--- src/rtl/ssd_scan_controller.sv ---
// Seven-segment display engine: loads a binary value, converts it to BCD with a
// sequential double-dabble engine and scans N multiplexed active-low digits.
module ssd_scan_controller #(
  parameter int unsigned N_DIGITS  = 4,
  parameter int unsigned VALUE_W   = 14,
  parameter int unsigned REFRESH_W = 18,
  parameter int unsigned BLANK_LZ  = 1
) (
  input  logic                CLK,
  input  logic                Reset,
  input  logic [VALUE_W-1:0]  Value,
  input  logic                Load,
  input  logic [N_DIGITS-1:0] Dp_mask,
  output logic                Busy,
  output logic                Overflow,
  output logic [N_DIGITS-1:0] An,
  output logic [7:0]          Seg
);

  localparam int unsigned BCD_W = 4 * N_DIGITS;
  localparam int unsigned CNT_W = $clog2(VALUE_W + 1);
  localparam int unsigned IDX_W = (N_DIGITS > 1) ? $clog2(N_DIGITS) : 1;
  localparam logic [CNT_W-1:0] CNT_INIT = CNT_W'(VALUE_W);
  localparam logic [IDX_W-1:0] IDX_LAST = IDX_W'(N_DIGITS - 1);

  typedef enum logic {IDLE, CONVERT} state_e;

  state_e               state_q, state_d;
  logic [VALUE_W-1:0]   bin_q, bin_d;
  logic [BCD_W-1:0]     bcd_q, bcd_d;
  logic [CNT_W-1:0]     cnt_q, cnt_d;
  logic                 sticky_q, sticky_d;
  logic [BCD_W-1:0]     disp_q, disp_d;
  logic                 ovf_q, ovf_d;
  logic                 pend_valid_q, pend_valid_d;
  logic [VALUE_W-1:0]   pend_val_q, pend_val_d;
  logic [REFRESH_W-1:0] scan_q, scan_d;
  logic [IDX_W-1:0]     idx_q, idx_d;
  logic [N_DIGITS-1:0]  an_q, an_d;
  logic [7:0]           seg_q, seg_d;

  logic [BCD_W-1:0]     bcd_adj;
  logic [BCD_W-1:0]     bcd_shift;
  logic [VALUE_W-1:0]   bin_shift;
  logic                 carry;

  function automatic logic [6:0] seg_code(input logic [3:0] d);
    case (d)
      4'd0:    seg_code = 7'b0000001;
      4'd1:    seg_code = 7'b1001111;
      4'd2:    seg_code = 7'b0010010;
      4'd3:    seg_code = 7'b0000110;
      4'd4:    seg_code = 7'b1001100;
      4'd5:    seg_code = 7'b0100100;
      4'd6:    seg_code = 7'b0100000;
      4'd7:    seg_code = 7'b0001111;
      4'd8:    seg_code = 7'b0000000;
      4'd9:    seg_code = 7'b0000100;
      default: seg_code = 7'b1111111;
    endcase
  endfunction

  // One double-dabble iteration; the bit leaving the BCD MSB marks overflow.
  always_comb begin
    bcd_adj = bcd_q;
    for (int unsigned d = 0; d < N_DIGITS; d++) begin
      if (bcd_q[4*d +: 4] >= 4'd5) bcd_adj[4*d +: 4] = bcd_q[4*d +: 4] + 4'd3;
    end
    {carry, bcd_shift, bin_shift} = {bcd_adj, bin_q, 1'b0};
  end

  always_comb begin
    state_d      = state_q;
    bin_d        = bin_q;
    bcd_d        = bcd_q;
    cnt_d        = cnt_q;
    sticky_d     = sticky_q;
    disp_d       = disp_q;
    ovf_d        = ovf_q;
    pend_valid_d = pend_valid_q;
    pend_val_d   = pend_val_q;
    case (state_q)
      IDLE: begin
        if (Load) begin
          bin_d    = Value;
          bcd_d    = '0;
          sticky_d = 1'b0;
          cnt_d    = CNT_INIT;
          state_d  = CONVERT;
        end
      end
      CONVERT: begin
        bcd_d    = bcd_shift;
        bin_d    = bin_shift;
        sticky_d = sticky_q | carry;
        cnt_d    = cnt_q - CNT_W'(1);
        if (Load) begin
          pend_valid_d = 1'b1;
          pend_val_d   = Value;
        end
        if (cnt_q == CNT_W'(1)) begin
          disp_d       = bcd_shift;
          ovf_d        = sticky_q | carry;
          pend_valid_d = 1'b0;
          // A Load on the commit edge is newer than the pending slot.
          if (Load || pend_valid_q) begin
            bin_d    = Load ? Value : pend_val_q;
            bcd_d    = '0;
            sticky_d = 1'b0;
            cnt_d    = CNT_INIT;
          end else begin
            state_d = IDLE;
          end
        end
      end
      default: state_d = IDLE;
    endcase
  end

  logic [N_DIGITS-1:0] zero_run;
  logic                run;
  logic [3:0]          digit;
  logic                blank;
  logic [6:0]          seg7;

  always_comb begin
    scan_d = scan_q + REFRESH_W'(1);
    idx_d  = idx_q;
    if (scan_q == '1) idx_d = (idx_q == IDX_LAST) ? '0 : idx_q + IDX_W'(1);

    // zero_run[i]: digit i and every more-significant digit are zero.
    run      = 1'b1;
    zero_run = '0;
    for (int unsigned i = 0; i < N_DIGITS; i++) begin
      run = run & (disp_q[4*(N_DIGITS-1-i) +: 4] == 4'd0);
      zero_run[N_DIGITS-1-i] = run;
    end

    digit = disp_q[4*int'(idx_q) +: 4];
    blank = (BLANK_LZ != 0) && (idx_q != '0) && zero_run[idx_q];
    if (ovf_q)      seg7 = 7'b1111110;
    else if (blank) seg7 = 7'b1111111;
    else            seg7 = seg_code(digit);
    seg_d = {seg7, ~Dp_mask[idx_q]};
    an_d  = ~(N_DIGITS'(1) << idx_q);
  end

  always_ff @(posedge CLK or negedge Reset) begin
    if (!Reset) begin
      state_q      <= IDLE;
      bin_q        <= '0;
      bcd_q        <= '0;
      cnt_q        <= '0;
      sticky_q     <= 1'b0;
      disp_q       <= '0;
      ovf_q        <= 1'b0;
      pend_valid_q <= 1'b0;
      pend_val_q   <= '0;
      scan_q       <= '0;
      idx_q        <= '0;
      an_q         <= '1;
      seg_q        <= '1;
    end else begin
      state_q      <= state_d;
      bin_q        <= bin_d;
      bcd_q        <= bcd_d;
      cnt_q        <= cnt_d;
      sticky_q     <= sticky_d;
      disp_q       <= disp_d;
      ovf_q        <= ovf_d;
      pend_valid_q <= pend_valid_d;
      pend_val_q   <= pend_val_d;
      scan_q       <= scan_d;
      idx_q        <= idx_d;
      an_q         <= an_d;
      seg_q        <= seg_d;
    end
  end

  assign Busy     = (state_q == CONVERT);
  assign Overflow = ovf_q;
  assign An       = an_q;
  assign Seg      = seg_q;

endmodule

--- config.mk ---
export PLATFORM = ihp-sg13g2
export DESIGN_NAME = ssd_scan_controller
export DESIGN_NICKNAME = d
export VERILOG_FILES = /design/src/rtl/ssd_scan_controller.sv
export SDC_FILE = /design/constraint.sdc
export NUM_CORES = 1
export LEC_CHECK = 0
export BUFFER_PORTS_ARGS = -buffer_cell sg13g2_buf_2
export CORE_UTILIZATION = 53
export CTS_CLUSTER_SIZE = 4
export DETAILED_ROUTE_END_ITERATION = 12
export GPL_ROUTABILITY_DRIVEN = 0
export GPL_TIMING_DRIVEN = 0
export PLACE_DENSITY = 0.74
export SYNTH_ARGS = -nofsm -noshare
export SYNTH_HDL_FRONTEND = slang
export SYNTH_SLANG_ARGS = --single-unit
--- constraint.sdc ---
create_clock -name CLK -period 1.6 [get_ports CLK]
set_clock_uncertainty 0.05 [all_clocks]
set_input_delay 0.24 -clock CLK [delete_from_list [all_inputs] [get_ports CLK]]
set_output_delay 0.24 -clock CLK [all_outputs]
set_load 0.01 [all_outputs]
--- ihp-sg13g2_excerpts/config.mk ---
# Excerpt of ihp-sg13g2/config.mk
# A value set with ?= is a default, which the design's own settings replace.
export DONT_USE_CELLS += \
sg13g2_lgcp_1 \
sg13g2_sighold \
sg13g2_slgcp_1 \
sg13g2_dfrbp_2
export MIN_ROUTING_LAYER    ?= Metal2
export MAX_ROUTING_LAYER    ?= Metal5
--- ihp-sg13g2_excerpts/tech.lef ---
# Excerpt of ihp-sg13g2/lef/sg13g2_tech.lef
LAYER Metal1
  TYPE ROUTING ;
  DIRECTION HORIZONTAL ;
  PITCH 0.42 ;
  WIDTH 0.16 ;
END Metal1
LAYER Metal2
  TYPE ROUTING ;
  DIRECTION VERTICAL ;
  PITCH 0.48 ;
  WIDTH 0.20 ;
END Metal2
LAYER Metal3
  TYPE ROUTING ;
  DIRECTION HORIZONTAL ;
  PITCH 0.42 ;
  WIDTH 0.20 ;
END Metal3
LAYER Metal4
  TYPE ROUTING ;
  DIRECTION VERTICAL ;
  PITCH 0.48 ;
  WIDTH 0.20 ;
END Metal4
LAYER Metal5
  TYPE ROUTING ;
  DIRECTION HORIZONTAL ;
  PITCH 0.42 ;
  WIDTH 0.20 ;
END Metal5
# Excerpt of ihp-sg13g2/lef/sg13g2_stdcell.lef
SITE CoreSite
  CLASS CORE ;
  SIZE 0.48 BY 3.78 ;
END CoreSite
--- ihp-sg13g2_excerpts/setRC.tcl ---
# Excerpt of ihp-sg13g2/setRC.tcl
# Resistance in kohm and capacitance in pF, per um of wire. Final timing uses extracted values instead.
set_layer_rc -layer Metal2 -resistance 2.53519E-03 -capacitance 1.69121E-04
set_layer_rc -layer Metal3 -resistance 1.54329E-03 -capacitance 1.82832E-04
set_layer_rc -layer Metal4 -resistance 6.31424E-04 -capacitance 1.66454E-04
set_layer_rc -layer Metal5 -resistance 6.84051E-04 -capacitance 8.57431E-05
set_wire_rc -signal -resistance 2.07259E-03 -capacitance 1.73072E-04
set_wire_rc -clock -resistance 2.48603E-03 -capacitance 1.44812E-04
--- ihp-sg13g2_excerpts/cells.lib ---
/* An excerpt, not the whole library; the values are those that the flow read. It holds, for a
   selection of cell families, the type with the most instances after synthesis of the first run. It
   also covers part of the worst setup path after layout of the first run. Delay tables are given
   for some arcs of that path, cut to the rows and columns near its slews and loads. Where several
   tables fit an arc's edges, the slowest sets its delay; tables that set no delay on this path are
   left out. The other tables are samples, cut to their first index points. Other cells, attributes
   and tables are omitted. */
/* ihp-sg13g2/lib/sg13g2_stdcell_typ_1p20V_25C.lib */
library (sg13g2_stdcell_typ_1p20V_25C) {
  delay_model : table_lookup;
  capacitive_load_unit (1,pf);
  leakage_power_unit : "1pW";
  time_unit : "1ns";
  voltage_unit : "1V";
  nom_temperature : 25;
  nom_voltage : 1.2;
  operating_conditions (sg13g2_stdcell_typ_1p20V_25C) {
    process : 1;
    temperature : 25;
    voltage : 1.2;
  }
  power_lut_template (POWER_7x7ds1) {
    variable_1 : input_transition_time;
    variable_2 : total_output_net_capacitance;
  }
  lu_table_template (TIMING_DELAY_7x7ds1) {
    variable_1 : input_net_transition;
    variable_2 : total_output_net_capacitance;
  }
  power_lut_template (passive_POWER_7x1ds1) {
    variable_1 : input_transition_time;
  }
  cell (sg13g2_buf_1) {
    area : 7.2576;
    pin (X) {
      direction : "output";
      function : "A";
      max_capacitance : 0.3;
      timing () {
        related_pin : "A";
        timing_sense : positive_unate;
        timing_type : combinational;
        cell_fall (TIMING_DELAY_7x7ds1) {
          index_1 ("0.0186, 0.0966, 0.174");
          index_2 ("0.001, 0.0234, 0.039, 0.0648, 0.108");
          values ( \
            "0.0526983, 0.107891, 0.142774, 0.200168, 0.296146", \
            "0.0854813, 0.142136, 0.177085, 0.234525, 0.330515", \
            "0.105421, 0.163464, 0.198522, 0.256115, 0.352066" \
          );
        }
      }
    }
    pin (A) {
      direction : "input";
      capacitance : 0.00226339;
      rise_capacitance : 0.00229273;
      fall_capacitance : 0.00223405;
    }
  }
  cell (sg13g2_buf_2) {
    area : 9.072;
    pin (X) {
      direction : "output";
      function : "A";
      max_capacitance : 0.6;
      timing () {
        related_pin : "A";
        timing_sense : positive_unate;
        timing_type : combinational;
        cell_fall (TIMING_DELAY_7x7ds1) {
          index_1 ("0.0186, 0.0966");
          index_2 ("0.001, 0.0468, 0.078");
          values ( \
            "0.0610477, 0.122568, 0.157706", \
            "0.0973287, 0.160149, 0.195372" \
          );
        }
      }
    }
    pin (A) {
      direction : "input";
      capacitance : 0.00261926;
      rise_capacitance : 0.002663;
      fall_capacitance : 0.00257552;
    }
  }
  cell (sg13g2_dfrbpq_1) {
    area : 48.9888;
    cell_leakage_power : 510.516;
    pin (Q) {
      direction : "output";
      function : "IQ";
      max_capacitance : 0.3;
      timing () {
        related_pin : "CLK";
        timing_sense : non_unate;
        timing_type : rising_edge;
        cell_fall (TIMING_DELAY_7x7ds1) {
          index_1 ("0.0186, 0.0966");
          index_2 ("0.001, 0.0234");
          values ( \
            "0.154285, 0.209118", \
            "0.191894, 0.246853" \
          );
        }
      }
    }
    pin (CLK) {
      direction : "input";
      capacitance : 0.00276968;
      rise_capacitance : 0.00296935;
      fall_capacitance : 0.00253673;
      internal_power () {
        rise_power (passive_POWER_7x1ds1) {
          index_1 ("0.0186, 0.0966");
          values ( \
            "0.0110468, 0.0106605" \
          );
        }
      }
    }
    pin (D) {
      direction : "input";
      capacitance : 0.00141962;
      rise_capacitance : 0.00140953;
      fall_capacitance : 0.00142972;
    }
    pin (RESET_B) {
      direction : "input";
      capacitance : 0.00508666;
      rise_capacitance : 0.00509659;
      fall_capacitance : 0.00507838;
    }
    ff (IQ,IQN) {
      clear : "RESET_B'";
      clocked_on : "CLK";
      next_state : "D";
    }
  }
  cell (sg13g2_inv_1) {
    area : 5.4432;
    cell_leakage_power : 63.0032;
    pin (Y) {
      direction : "output";
      function : "!(A)";
      max_capacitance : 0.3;
    }
    pin (A) {
      direction : "input";
      capacitance : 0.00286745;
      rise_capacitance : 0.0029192;
      fall_capacitance : 0.00281571;
    }
  }
  cell (sg13g2_nand2_1) {
    area : 7.2576;
    cell_leakage_power : 81.2456;
    pin (Y) {
      direction : "output";
      function : "!(A*B)";
      max_capacitance : 0.3;
      internal_power () {
        related_pin : "B";
        rise_power (POWER_7x7ds1) {
          index_1 ("0.0186, 0.0966");
          index_2 ("0.001, 0.0234");
          values ( \
            "0.00191815, 0.00206323", \
            "0.00176814, 0.00192937" \
          );
        }
      }
    }
    pin (A) {
      direction : "input";
      capacitance : 0.00288593;
      rise_capacitance : 0.00292764;
      fall_capacitance : 0.00284422;
    }
    pin (B) {
      direction : "input";
      capacitance : 0.00297812;
      rise_capacitance : 0.00309603;
      fall_capacitance : 0.0028602;
    }
  }
  cell (sg13g2_nor2_2) {
    area : 10.8864;
    pin (Y) {
      direction : "output";
      function : "!(A+B)";
      max_capacitance : 0.3;
      timing () {
        related_pin : "B";
        timing_sense : negative_unate;
        timing_type : combinational;
        cell_rise (TIMING_DELAY_7x7ds1) {
          index_1 ("0.0966, 0.174");
          index_2 ("0.0234, 0.039");
          values ( \
            "0.133242, 0.179925", \
            "0.161613, 0.212425" \
          );
        }
      }
    }
    pin (A) {
      direction : "input";
      capacitance : 0.00580332;
      rise_capacitance : 0.0057576;
      fall_capacitance : 0.00584904;
    }
    pin (B) {
      direction : "input";
      capacitance : 0.00560432;
      rise_capacitance : 0.00575112;
      fall_capacitance : 0.00545751;
    }
  }
  cell (sg13g2_o21ai_1) {
    area : 9.072;
    cell_leakage_power : 126.64;
    pin (Y) {
      direction : "output";
      function : "!((A1+A2)*B1)";
      max_capacitance : 0.3;
      timing () {
        related_pin : "B1";
        timing_sense : negative_unate;
        timing_type : combinational;
        when : "(!A1 * A2)";
        cell_rise (TIMING_DELAY_7x7ds1) {
          index_1 ("0.0186, 0.0966");
          index_2 ("0.001, 0.0234");
          values ( \
            "0.0262113, 0.103863", \
            "0.049992, 0.147256" \
          );
        }
      }
    }
    pin (A1) {
      direction : "input";
      capacitance : 0.00337155;
      rise_capacitance : 0.00346418;
      fall_capacitance : 0.00327892;
    }
    pin (A2) {
      direction : "input";
      capacitance : 0.0033406;
      rise_capacitance : 0.00352754;
      fall_capacitance : 0.00315366;
    }
    pin (B1) {
      direction : "input";
      capacitance : 0.00320963;
      rise_capacitance : 0.00329962;
      fall_capacitance : 0.00311964;
    }
  }
}
### After elaboration in Yosys (flattened, before gate mapping)

Memory sizes are Yosys's and may differ from the RTL's.
Cells that the tools add are included.

| storage, ports and cells | value |
|---|---|
| register bits | 100 |
| ROM bits | 112 |
| bits of input ports | 21 |
| output and inout bits | 14 |
| logic and storage cells | 83 |
| memories | 1 |

Memories:

| name | words | width | rd ports | clocked after memory_dff | wr ports | line | source |
|---|---|---|---|---|---|---|---|
| (name not given) | 16 | 7 | 1 | 0 | 0 | 48 | `case (d)` |

| operators by class | value |
|---|---|
| add/subtract/negate cells | 7 |
| $lt $le $gt $ge | 5 |
| eq/ne operators | 4 |
| shifts and indexed selects | 2 |
| multiplexer cells | 34 |
| bitwise gates (word level) | 7 |
| reductions and logical operators | 10 |

Operators with widths:

| cell | count |
|---|---|
| $mux W14 | 4 |
| $mux W16 | 3 |
| $pmux W16 S2 | 1 |
| $mux W4 | 7 |
| $pmux W14 S2 | 1 |
| $add A18 B1 Y18 const B | 1 |
| $eq A18 B18 Y1 const B | 1 |
| $add A4 B2 Y4 const B | 4 |
| $ge A4 B3 Y1 const B | 4 |
| $logic_not A4 Y1 | 4 |
| $shiftx A16 B5 Y4 | 1 |
| $mux W7 | 2 |
| $mux W1 | 10 |
| $pmux W4 S2 | 1 |
| $bmux W1 S2 | 2 |
| $eq A4 B1 Y1 const B | 1 |
| $not A4 Y4 | 1 |
| $pmux W1 S2 | 2 |
| $reduce_and A2 Y1 | 2 |
| $reduce_bool A2 Y1 | 2 |
| $shl A1 B2 Y4 const A | 1 |
| $sub A4 B1 Y4 const B | 1 |
| $and A1 B1 Y1 | 3 |
| $lt A2 B3 Y1 const B | 1 |
| 8 further kinds | 9 |

### Depth between registers and ports, before layout

Gate-level depths: netlist of the first run.

| logic depth | value |
|---|---|
| depth after elaboration | 9 |
| depth in mapped cells | 8 |
| depth with buffers taken out | 5 |

### Least setup slack after synthesis of the first run

No wires, ideal clock.

| timing | value |
|---|---|
| path type | reg2reg |
| from | register scan_q[1] |
| to | register idx_q[1] |
| library setup time | 125 ps |
| data arrival time | 1086 ps |
| data required time | 1425 ps |
| slack | 339 ps |
| stages on the path, launching flop included | 7 |
| path buffers | 1 |
| period minus slack after synthesis | 1261 ps |
| cells stage by stage | dfrbpq_1 -> and4_1 -> buf_8 -> nand4_1 -> nor4_2 -> nand4_1 -> xnor2_1 |

| on the way | value |
|---|---|
| cells in the longest elaborated chain, start to end | 1 |

Ends and longest elaborated chain:

| element | line | source |
|---|---|---|
| start, declared | 37 | `logic [REFRESH_W-1:0] scan_q, scan_d;` |
| start signal, assigned | 173 | `scan_q <= scan_d;` |
| $eq A18 B18 Y1 | 129 | `if (scan_q == '1) idx_d = (idx_q == IDX_LAST) ? '0 : idx_q + IDX_W'(1);` |
| end signal, assigned | 174 | `idx_q <= idx_d;` |
| end, declared | 38 | `logic [IDX_W-1:0] idx_q, idx_d;` |

No other way between the ends.
A chain may end at the register's enable or synchronous reset.

### Worst setup path in the final report of the first run

| timing | value |
|---|---|
| from | register state_q, in the netlist Busy |
| to | register bcd_q[5] |

| on the way | value |
|---|---|
| cells in the longest elaborated chain, start to end | 2 |
| elaborated cells between the ends (all ways) | 3 |
| classes of those cells | eq/ne: 1; mux: 1; bitwise: 1 |

Ends and longest elaborated chain:

| element | line | source |
|---|---|---|
| start, declared | 28 | `state_e state_q, state_d;` |
| start signal, assigned | 164 | `state_q <= state_d;` |
| $not A1 Y1 | -- |  |
| $pmux W16 S2 or $ne A2 B2 Y1 (tied branches) | -- |  |
| end signal, assigned | 152 | `bcd_q <= '0;` |
| end signal, assigned | 166 | `bcd_q <= bcd_d;` |
| end, declared | 30 | `logic [BCD_W-1:0] bcd_q, bcd_d;` |

Parallel ways exist; a longest one is shown, timed or not.

### Use of the excerpt's cells after synthesis of the first run

Cells by type:

| cell type | count | area (um2) |
|---|---|---|
| dfrbpq_1 | 100 | 4898.9 |
| nand2_1 | 62 | 450.0 |
| o21ai_1 | 48 | 435.5 |
| inv_1 | 34 | 185.1 |
| buf_1 | 26 | 188.7 |
| buf_2 | 8 | 72.6 |
| types not in the excerpt (24) | 210 | 2506.8 |
| total | 488 | 8737.5 |

### Worst setup path after layout of the first run, arc by arc

With extracted wires. A load is pins plus wire; the timer also models wire resistance, so a delay can differ from the table's value at that load.

| start of the path | value |
|---|---|
| path type | reg2reg |
| launch clock arrival | 0.3273 ns |

Arc by arc:

| cell type | timing arc | transitions | input wire delay (ns) | input transition (ns) | load (pF) | arc delay (ns) |
|---|---|---|---|---|---|---|
| dfrbpq_1 | CLK->Q | rise->fall | 0.0000 | 0.0360 | 0.0104 | 0.1855 |
| buf_1 | A->X | fall->fall | 0.0001 | 0.0403 | 0.0209 | 0.1109 |
| buf_2 | A->X | fall->fall | 0.0002 | 0.0730 | 0.0145 | 0.1047 |
| buf_1 | A->X | fall->fall | 0.0001 | 0.0356 | 0.0423 | 0.1573 |
| nor2_2 | B->Y | fall->rise | 0.0006 | 0.1356 | 0.0317 | 0.1734 |
| buf_1 | A->X | rise->rise | 0.0005 | 0.1557 | 0.0190 | 0.1524 |
| buf_1 | A->X | rise->rise | 0.0000 | 0.0865 | 0.0443 | 0.2029 |
| o21ai_1 | A1->Y | rise->fall | 0.0008 | 0.1854 | 0.0039 | 0.1069 |
| o21ai_1 | B1->Y | fall->rise | 0.0000 | 0.0609 | 0.0083 | 0.0679 |

| end of the path | value |
|---|---|
| data arrival time | 1.5916 ns |
| data required time | 1.7375 ns |
| slack | 0.1459 ns |

==> summary.txt, run 1 <==
CTS
  • Root buffer cell: buf_4
  • CTS tree: done
  • Num CTS Buffers: 17
  • CTS max path bufs: 2
  • Post-CTS Setup Inserts: 0
  • Worst-path clk slew: 0.04 ns
  • Worst skew pair latency: 0.33 ns
  • Clock sink count: 100
  • H-tree depth: 4

Route
  • Final wirelength: 14.1 mm
  • Post-DRT Antenna Nets: 0
  • Residual DRC: 0
  • Routed wl Metal4: 606 um
  • DR WL Metal3: 6.18 mm
  • Via count: 3733
  • WL Metal2: 7.34 mm
  • Routed wire length per instance: 24.1 um
  • DRT Pass-1 Iters: 4
  • Starting DRT DRC Count: 196
  • Vias per cell: 6.36

Status
  • Status: finished with violations
  • Violated checks: fanout limit

Place
  • Post-DP HPWL: 10.5 mm
  • Area after DPL: 0.00931 mm2
  • Inst Count DP: 558
  • Worst slack, placed: 0.00520 ns
  • Port-buffer cells: 34

Finish
  • Share of layout cells above drive strength 1: 12.3%
  • Cell Count, Final, Fillers Out: 587
  • Diode count: 0
  • Layout Nets: 598
  • Area Overhead vs Synth: 12.1%
  • Final Core Density: 61.5%
  • Design area: 0.00980 mm2

Worst setup path
  • Kind of critical path: flop to flop
  • Critical path required time: 1.74 ns
  • Worst path arrival time: 1.59 ns
  • Crit. End Element: flop
  • Setup crit start kind: flop
  • Reg2Reg Depth: 8
  • Crit path max fanout: 8

Synth
  • Most instantiated library cell after synthesis: dfrbpq_1
  • Avg Cell Area, Syn: 17.9 um2
  • Top-area cell type share of the netlist area: 56.1%
  • Register area share after synthesis: 56.1%
  • Mapped Nets: 509
  • #FFs+latches synth: 100
  • Cell taking the most area after synthesis: dfrbpq_1
  • Synth cell count leaders: dfrbpq_1, nand2_1, o21ai_1
  • Post-synthesis cell count: 488
  • Netlist cell types: 30
  • Most used DFF post-synth: dfrbpq_1
  • Ys Warns: 1
  • Synth Cell Area: 0.00874 mm2
  • Top cells by area, synth: dfrbpq_1, nand2_1, o21ai_1

Die
  • Core area: 0.0159 mm2
  • Starting density of the core: 54.9%
  • Die Width: 163 um
  • Tapcells: 0
  • Die footprint: 0.0267 mm2
  • Io pins: 35
  • Die height: 163 um
  • Row Count: 33

STA
  • RSZ-0062 raised after global routing: false
  • Worst setup margin: 0.146 ns
  • WHS: 0.0581 ns
  • Max frequency: 0.688 GHz
  • Slew Viols, Final: 0
  • TNS Setup: 0 ns
  • Fin. Hold Viols: 0
  • Final setup vio count: 0
  • Min cycle time layout: 1.45 ns
  • Max-slew headroom: 90.2%
  • Worst-Margin Slew: 0.245 ns
  • Final worst-path cycle share: 90.9%
  • Max-fanout violation count: 1

Global routing
  • First-pass GRT wire length: 23.3 mm
  • Antenna violations before repair: 0
  • Largest net degree at the start of global routing: 17
  • GRT overflow: 0
  • Overall Global Routing Usage: 7.50%
  • Vias in the first global route: 3705

Min path
  • Tightest Hold Check Type: primary input to flop
  • Hold Path Cell Cnt: 3

Job
  • Max-cap violations: 0

Power
  • PwrDens: 764 mW/mm2
  • VDD IR-drop max: 15700 uV
  • Design Power: 7.49 mW
  • Pleak: 441 nW
layout by cell type, fill, tap and decap left out, drive strengths merged, types with 2 or more instances in the layout:
cell type,instances
dfrbpq,100
nor4,9
a22oi,18
or2,7
nand2b,7
nor2,33
nor2b,7
inv,47
a21o,7
xor2,5
and2,4
nor3,12
buf,122
mux2,21
and4,2
nand2,62
mux4,5
a21oi,23
xnor2,20
o21ai,48
a221oi,12
nand3,11
and3,2
nand4,2
where the power goes:
part           switching [mW]  internal, mW  total (mW)
logic                   0.888         0.704        1.59
clock network           0.622         0.776        1.40
registers               0.269          4.23        4.50
registers in the layout, indices dropped and copies added, names as in the netlist:
name,flops
scan_q,18
bcd_q,16
disp_q,16
bin_q,14
pend_val_q,14
Seg,8
An,4
cnt_q,4
idx_q,2
Busy,1
Overflow,1
pend_valid_q,1
sticky_q,1
layout make-up:
class | count | area (um2)
clock inverter | 12 | 65.3
fill | 802 | 6130
buffer | 35 | 285
timing repair buffer | 70 | 575
clock buffer | 17 | 392
sequential | 100 | 4900
inverter | 35 | 192
multi-input combinational | 318 | 3390
worst max-delay path, cell delays in order (launching register included):
cell      delay, ns
dfrbpq_1       0.19
buf_1          0.11
buf_2          0.10
buf_1          0.16
nor2_2         0.17
buf_1          0.15
buf_1          0.20
o21ai_1        0.11
o21ai_1        0.07
per-layer routing:
metal / part of all wire [%] / vias to the layer above / track usage (%)
Metal1: - / 1938 / -
Metal3: 44 / 100 / 11.3
Metal4: 4.3 / 0 / 0.103
Metal2: 52 / 1695 / 19.5
Metal5: 0 / - / 0
path summary, 6_finish.rpt:
kind	start	to	slack, ns
max	Busy	bcd_q[5]	0.15
min	Value[0]	bin_q[0]	0.06
max reg2reg	Busy	bcd_q[5]	0.15
min reg2reg	scan_q[3]	scan_q[3]	0.23
max in group asynchronous	Reset	scan_q[1]	0.57
min in group asynchronous	Reset	disp_q[15]	0.24
kinds of logic after synthesis:
| group | after synthesis | share of synthesized area, % |
|---|---|---|
| AOI/OAI and AO/OA | 108 | 12.6 |
| buffers and inverters | 70 | 5.46 |
| muxes | 26 | 6.54 |
| DFF | 100 | 56.1 |
| and+or+nand+nor | 159 | 15.2 |
| xor gates and xnor gates | 25 | 4.15 |
repair_timing:
item	4_1_cts	5_1_grt
hold buffers	0	0
resized for setup	0	9
endpoints found under the setup margin	0	26
(Power assumes the default switching activity.)
==> inputs of run 2 (changes only) <==
--- a/config.mk
+++ b/config.mk
@@ -5,6 +5,7 @@
 export SDC_FILE = /design/constraint.sdc
 export NUM_CORES = 1
 export LEC_CHECK = 0
+export ABC_AREA = 1
 export BUFFER_PORTS_ARGS = -buffer_cell sg13g2_buf_2
 export CORE_UTILIZATION = 53
 export CTS_CLUSTER_SIZE = 4
==> summary.txt, run 2 <==
Worst setup path
  • Crit path max fanout: 2
  • Setup crit start kind: flop
  • CP bufs+invs: 18
  • Worst path max stage delay: 0.19 ns
  • Cells along the critical path: buf_1, buf_1, buf_1, buf_1, buf_1, buf_1, buf_1, buf_1, buf_1, buf_1, buf_1, buf_1, buf_1, buf_1, buf_1, buf_1, buf_1, buf_1, xor2_1
  • Worst path arrival time: 1.78 ns
  • Kind of critical path: flop to flop
  • Worst-path cell with the longest stage delay: dfrbpq_2
  • Critical path required time: 1.76 ns
  • Crit path max-delay family: buffers and inverters
  • Crit. End Element: flop
  • Crit-path most repeated cell: buf_1

Power
  • Design Power: 7.44 mW
  • VDD IR-drop max: 55200 uV
  • PwrDens: 784 mW/mm2
  • Pleak: 389 nW

Die
  • Row Count: 32
  • Core area: 0.0149 mm2
  • Io pins: 35
  • Die footprint: 0.0253 mm2
  • Starting density of the core: 54.7%
  • Die height: 159 um
  • Die Width: 159 um
  • Tapcells: 0

Synth
  • #FFs+latches synth: 100
  • Synth cell count leaders: dfrbpq_1, inv_1, nand2_1
  • Cell taking the most area after synthesis: dfrbpq_1
  • Avg Cell Area, Syn: 17.0 um2
  • Register area share after synthesis: 60.0%
  • Synth Cell Area: 0.00816 mm2
  • Top cells by area, synth: dfrbpq_1, nand2_1, o21ai_1
  • Top-area cell type share of the netlist area: 60.0%
  • Post-synthesis compound-gate area fraction: 12.0%
  • Post-synthesis mux area share: 2.22%
  • Post-synthesis xor/xnor area fraction: 3.74%
  • Mapped Nets: 501
  • Largest family of logic cells by synthesized area: simple AND/OR/NAND/NOR gates
  • Ys Warns: 1
  • Netlist cell types: 21
  • Most instantiated library cell after synthesis: dfrbpq_1
  • Most used DFF post-synth: dfrbpq_1
  • Post-synthesis simple-gate area fraction: 15.9%
  • Post-synthesis cell count: 480

CTS
  • Worst skew pair latency: 0.33 ns
  • H-tree depth: 4
  • Root buffer cell: buf_4
  • CTS tree: done
  • CTS Hold Bufs: 0
  • Worst-path clk slew: 0.04 ns
  • Num CTS Buffers: 17
  • CTS max path bufs: 2
  • Clock sink count: 100

Finish
  • Max reg flops: 18
  • Multi-input logic area: 0.00278 mm2
  • Top reg by flops: scan_q
  • Regs by FF count: scan_q (18), bcd_q (16), disp_q (16)
  • Share of layout cells above drive strength 1: 11.2%
  • Diode count: 0
  • Layout Nets: 626
  • Commonest cells after routing, fill and taps aside: dfrbpq_1, inv_1, buf_1, nand2_1, o21ai_1
  • Area Overhead vs Synth: 16.2%
  • FF+latch area: 0.00490 mm2
  • # fillers: 759
  • Most common cell after layout, fill and taps aside: dfrbpq_1

STA
  • Final setup vio count: 2
  • Fin. Hold Viols: 0
  • Slew Viols, Final: 0
  • RSZ-0062 raised after global routing: true
  • Final worst-path cycle share: 101%
  • Worst setup margin: -0.0233 ns
  • Max frequency: 0.616 GHz
  • Worst-Margin Slew: 0.245 ns
  • Max-fanout violation count: 1
  • Max-slew headroom: 90.2%
  • Min cycle time layout: 1.62 ns

Route
  • WL Metal2: 7.63 mm
  • Routed wire length per instance: 23.2 um
  • Starting DRT DRC Count: 198
  • Final wirelength: 14.3 mm
  • Routed wl Metal4: 579 um
  • DR WL Metal3: 6.08 mm
  • DRT Pass-1 Iters: 4
  • Residual DRC: 0
  • Via count: 3712
  • Post-DRT Antenna Nets: 0
  • Vias per cell: 6.04

Place
  • Port-buffer cells: 34
  • Worst slack, placed: -0.277 ns
  • Post-DP HPWL: 10.2 mm

Global routing
  • GRT overflow: 0
  • Vias in the first global route: 3788
  • Overall Global Routing Usage: 7.84%
  • Antenna violations before repair: 0
  • First-pass GRT wire length: 23.3 mm
  • Largest net degree at the start of global routing: 17

Job
  • Max-cap violations: 0

Status
  • Status: finished with violations
  • Violated checks: fanout limit, setup timing

Min path
  • Tightest Hold Check Type: primary input to flop
[run 2: cell count changes after synthesis, sizes merged, moves of 6 or more]
| cell | previous run | this run |
|---|---|---|
| inv | 35 | 73 |
| buf | 35 | 14 |
| nor3 | 12 | 24 |
| a221oi | 12 | 0 |
| or2 | 7 | 0 |
| nand2 | 62 | 68 |
| a21oi | 23 | 33 |
| nand2b | 7 | 1 |
| nor2 | 33 | 42 |
| xnor2 | 20 | 14 |
| a22oi | 18 | 26 |
| mux2 | 21 | 10 |
| a21o | 7 | 0 |
[run 2: metrics by stage]
| step | std cells | util, % | area, um2 | hold slack (ns) | TNS [ns] |
|---|---|---|---|---|---|
| after floorplan | 480 | - | 8160 | 0.206 | 0 |
| after global placement | 514 | 56.8 | 8470 | 0.216 | -14.31 |
| after detailed placement | 548 | 58.4 | 8720 | 0.223 | -1.07 |
| after CTS | 596 | 62.5 | 9320 | 0.0338 | -0.0313 |
| after global routing | 615 | 63.6 | 9490 | 0.0195 | -0.517 |
| final | 615 | 63.6 | 9490 | 0.0493 | -0.0245 |
[run 2: final cells by class]
cell class              count  share of cell area, %
plain buffers              14                   1.07
clock buffers              17                   4.13
clock inverters            12                  0.689
inverters                  73                   4.23
multi-input cells         293                   29.3
flip-flops and latches    100                   51.7
repair buffers            106                   8.86
[run 2: path summary, 6_finish.rpt]
kind	start	end	slack (ns)	depth (start not counted)
min in group asynchronous	Reset	sticky_q	0.39	3
setup / recovery	scan_q[1]	scan_q[1]	-0.02	19
setup reg to reg	scan_q[1]	scan_q[1]	-0.02	19
max in group asynchronous	Reset	bcd_q[7]	0.80	4
hold reg to reg	scan_q[8]	scan_q[8]	0.24	1
hold / removal	Value[1]	pend_val_q[1]	0.05	3
[run 2: kinds of logic after synthesis]
family | Yosys count
buffers and inverters | 87
xor gates and xnor gates | 21
muxes | 10
and+or+nand+nor | 159
AOI/OAI and AO/OA | 103
DFF | 100
[run 2: worst register-to-register path: stages (launching register included)]
cell and delay [ns]:
dfrbpq_2 0.19, buf_1 0.07, buf_1 0.06, buf_1 0.06, buf_1 0.07, buf_1 0.07
buf_1 0.06, buf_1 0.06, buf_1 0.06, buf_1 0.06, buf_1 0.06, buf_1 0.07
buf_1 0.07, buf_1 0.06, buf_1 0.07, buf_1 0.06, buf_1 0.06, buf_1 0.06
buf_1 0.08, xor2_1 0.10
[run 2: per-layer routing]
layer   up-vias  part of all wire, %  track usage (%)
Metal1     1928                    -                -
Metal2     1659                   53             20.3
Metal3      122                   43             12.0
Metal4        3                  4.1           0.0711
Metal5        -                0.042                0
[run 2: where the power goes]
part | internal [mW] | total (mW) | switching [mW]
clock | 0.777 | 1.40 | 0.619
sequential | 4.30 | 4.58 | 0.286
combinational | 0.594 | 1.46 | 0.864
[run 2: what timing repair did]
action / 4_1_cts / 5_1_grt
setup endpoints to repair: 6 / 34
pin swaps: 9 / 12
gates resized for setup: 3 / 10
setup buffers: 19 / 23
==> inputs of run 3 (changes only) <==
--- a/config.mk
+++ b/config.mk
@@ -13,6 +13,7 @@
 export GPL_ROUTABILITY_DRIVEN = 0
 export GPL_TIMING_DRIVEN = 0
 export PLACE_DENSITY = 0.74
+export REMOVE_ABC_BUFFERS = 1
 export SYNTH_ARGS = -nofsm -noshare
 export SYNTH_HDL_FRONTEND = slang
 export SYNTH_SLANG_ARGS = --single-unit
==> constraint.sdc (replaced) <==
create_clock -name CLK -period 1.67 [get_ports CLK]
set_clock_uncertainty 0.05 [all_clocks]
set_input_delay 0.2505 -clock CLK [delete_from_list [all_inputs] [get_ports CLK]]
set_output_delay 0.2505 -clock CLK [all_outputs]
set_load 0.01 [all_outputs]
==> summary.txt, run 3 (synthesis results as in run 2) <==
Status
  • Status: finished with violations
  • Violated checks: fanout limit, setup timing

Power
  • Net Sw Frac: 23.7%
  • Int Pwr: 5.42 mW
  • Pleak: 396 nW
  • VDD IR-drop max: 10700 uV
  • Flop pwr share: 61.8%
  • PwrDens: 756 mW/mm2
  • Design Power: 7.11 mW
  • Clock power share: 18.6%
  • Gate power share: 19.6%
  • Psw: 1.69 mW

Route
  • Final wirelength: 13.5 mm
  • Post-DRT Antenna Nets: 0
  • Via count: 3642
  • Residual DRC: 0
  • Routed wire length per instance: 22.3 um
  • Vias per cell: 6.02
  • Starting DRT DRC Count: 201
  • DRT Pass-1 Iters: 4

CTS
  • CTS tree: done
  • Worst-path clk slew: 0.04 ns
  • Root buffer cell: buf_4
  • Worst skew pair latency: 0.33 ns
  • CTS max path bufs: 2
  • H-tree depth: 4
  • Num CTS Buffers: 17
  • Clock sink count: 100

STA
  • Min cycle time layout: 1.69 ns
  • RSZ-0062 raised after global routing: true
  • Max-fanout violation count: 1
  • Slew Viols, Final: 0
  • Max-slew headroom: 88.9%
  • Max frequency: 0.591 GHz
  • Worst-Margin Slew: 0.279 ns
  • Worst setup margin: -0.0212 ns
  • Final worst-path cycle share: 101%
  • Final setup vio count: 1
  • Fin. Hold Viols: 0

Die
  • Core area: 0.0149 mm2
  • Io pins: 35
  • Die height: 159 um
  • Die footprint: 0.0253 mm2
  • Die Width: 159 um
  • Row Count: 32
  • Tapcells: 0
  • Starting density of the core: 54.7%

Finish
  • Most common cell after layout, fill and taps aside: dfrbpq_1
  • Max reg flops: 18
  • # fillers: 750
  • Regs by FF count: scan_q (18), bcd_q (16), disp_q (16)
  • Commonest cells after routing, fill and taps aside: dfrbpq_1, inv_1, buf_1, nand2_1, o21ai_1
  • Cell Count, Final, Fillers Out: 605
  • FF+latch area: 0.00490 mm2
  • Area Overhead vs Synth: 15.3%
  • Layout Nets: 616
  • Final Core Density: 63.1%
  • Share of layout cells above drive strength 1: 11.1%
  • Design area: 0.00941 mm2
  • Top reg by flops: scan_q
  • Diode count: 0
  • Multi-input logic area: 0.00277 mm2

Place
  • Worst slack, placed: -0.237 ns
  • Area after DPL: 0.00867 mm2
  • Post-DP HPWL: 9.90 mm
  • Inst Count DP: 541
  • Port-buffer cells: 34

Global routing
  • GRT overflow: 0
  • Antenna violations before repair: 0
  • Vias in the first global route: 3613
  • Largest net degree at the start of global routing: 17
  • First-pass GRT wire length: 22.4 mm
  • Overall Global Routing Usage: 7.47%

Worst setup path
  • Kind of critical path: flop to flop
  • Crit-path most repeated cell: buf_1
  • Cells along the critical path: buf_1, buf_1, buf_1, buf_1, buf_1, buf_1, buf_1, buf_1, buf_1, buf_1, buf_1, buf_1, buf_1, buf_1, buf_1, buf_1, buf_1, buf_1, buf_2, xor2_1
  • Crit. End Element: flop
  • Setup crit start kind: flop
  • Worst-path cell with the longest stage delay: dfrbpq_2
  • Reg2Reg Depth: 20
  • Worst path arrival time: 1.85 ns
  • Worst path max stage delay: 0.19 ns
  • Critical path required time: 1.83 ns
  • Crit path max fanout: 2

Min path
  • Hold Path Cell Cnt: 3
  • Tightest Hold Check Type: primary input to flop

Job
  • Max-cap violations: 0
run 3: cell types whose count changed in the layout (fill, tap and decap cells not counted), sizes merged:
cell / change
buf: -10
run 3: worst paths after layout:
path / startpoint / slack [ns] / end
worst max register to register: scan_q[0] / -0.02 / scan_q[1]
min in group asynchronous: Reset / 0.24 / sticky_q
worst min register to register: scan_q[15] / 0.23 / scan_q[15]
max in group asynchronous: Reset / 0.89 / scan_q[6]
worst max-delay path: scan_q[0] / -0.02 / scan_q[1]
worst min-delay path: Value[8] / 0.06 / pend_val_q[8]
run 3: worst max-delay path: cells and delay by family, from the launching register on:
kind	cells	cell delay, ns
buffers and inverters	19	1.21
DFF	1	0.19
xor gates and xnor gates	1	0.10
run 3: layer usage:
layer   GRT usage [%]  routed length, um
Metal3           11.0               5770
Metal4         0.0533                414
Metal5              0                  0
Metal2           20.0               7290
run 3: timing repair:
item / CTS / global route
setup buffers: 19 / 25
endpoints found under the setup margin: 7 / 9
hold buffers: 0 / 0
resized for setup: 4 / 9
pin swaps: 10 / 11
run 3: layout make-up:
type / count / area share, %
sequential: 100 / 52.1
inverter: 73 / 4.26
clock inverter: 12 / 0.694
clock buffer: 17 / 4.17
multi-input combinational: 293 / 29.4
timing repair buffer: 110 / 9.35
run 3: power groups by stage:
stage	Sequential, mW	Combinational (mW)	Clock [mW]
after global routing	4.45	1.58	1.45
after CTS	4.39	1.38	1.35
after floorplan	4.34	1.01	0
after global placement	4.41	1.26	0
after detailed placement	4.43	1.37	0
final	4.40	1.39	1.33
run 3: per-stage QoR:
stage / hold slack, ns / setup TNS (ns)
floorplan: 0.206 / -1.74
global placement: 0.216 / -33.08
detailed placement: 0.223 / -1.21
CTS: 0.0429 / -0.0178
global route: 0.0286 / -0.608
finish: 0.0573 / -0.0212
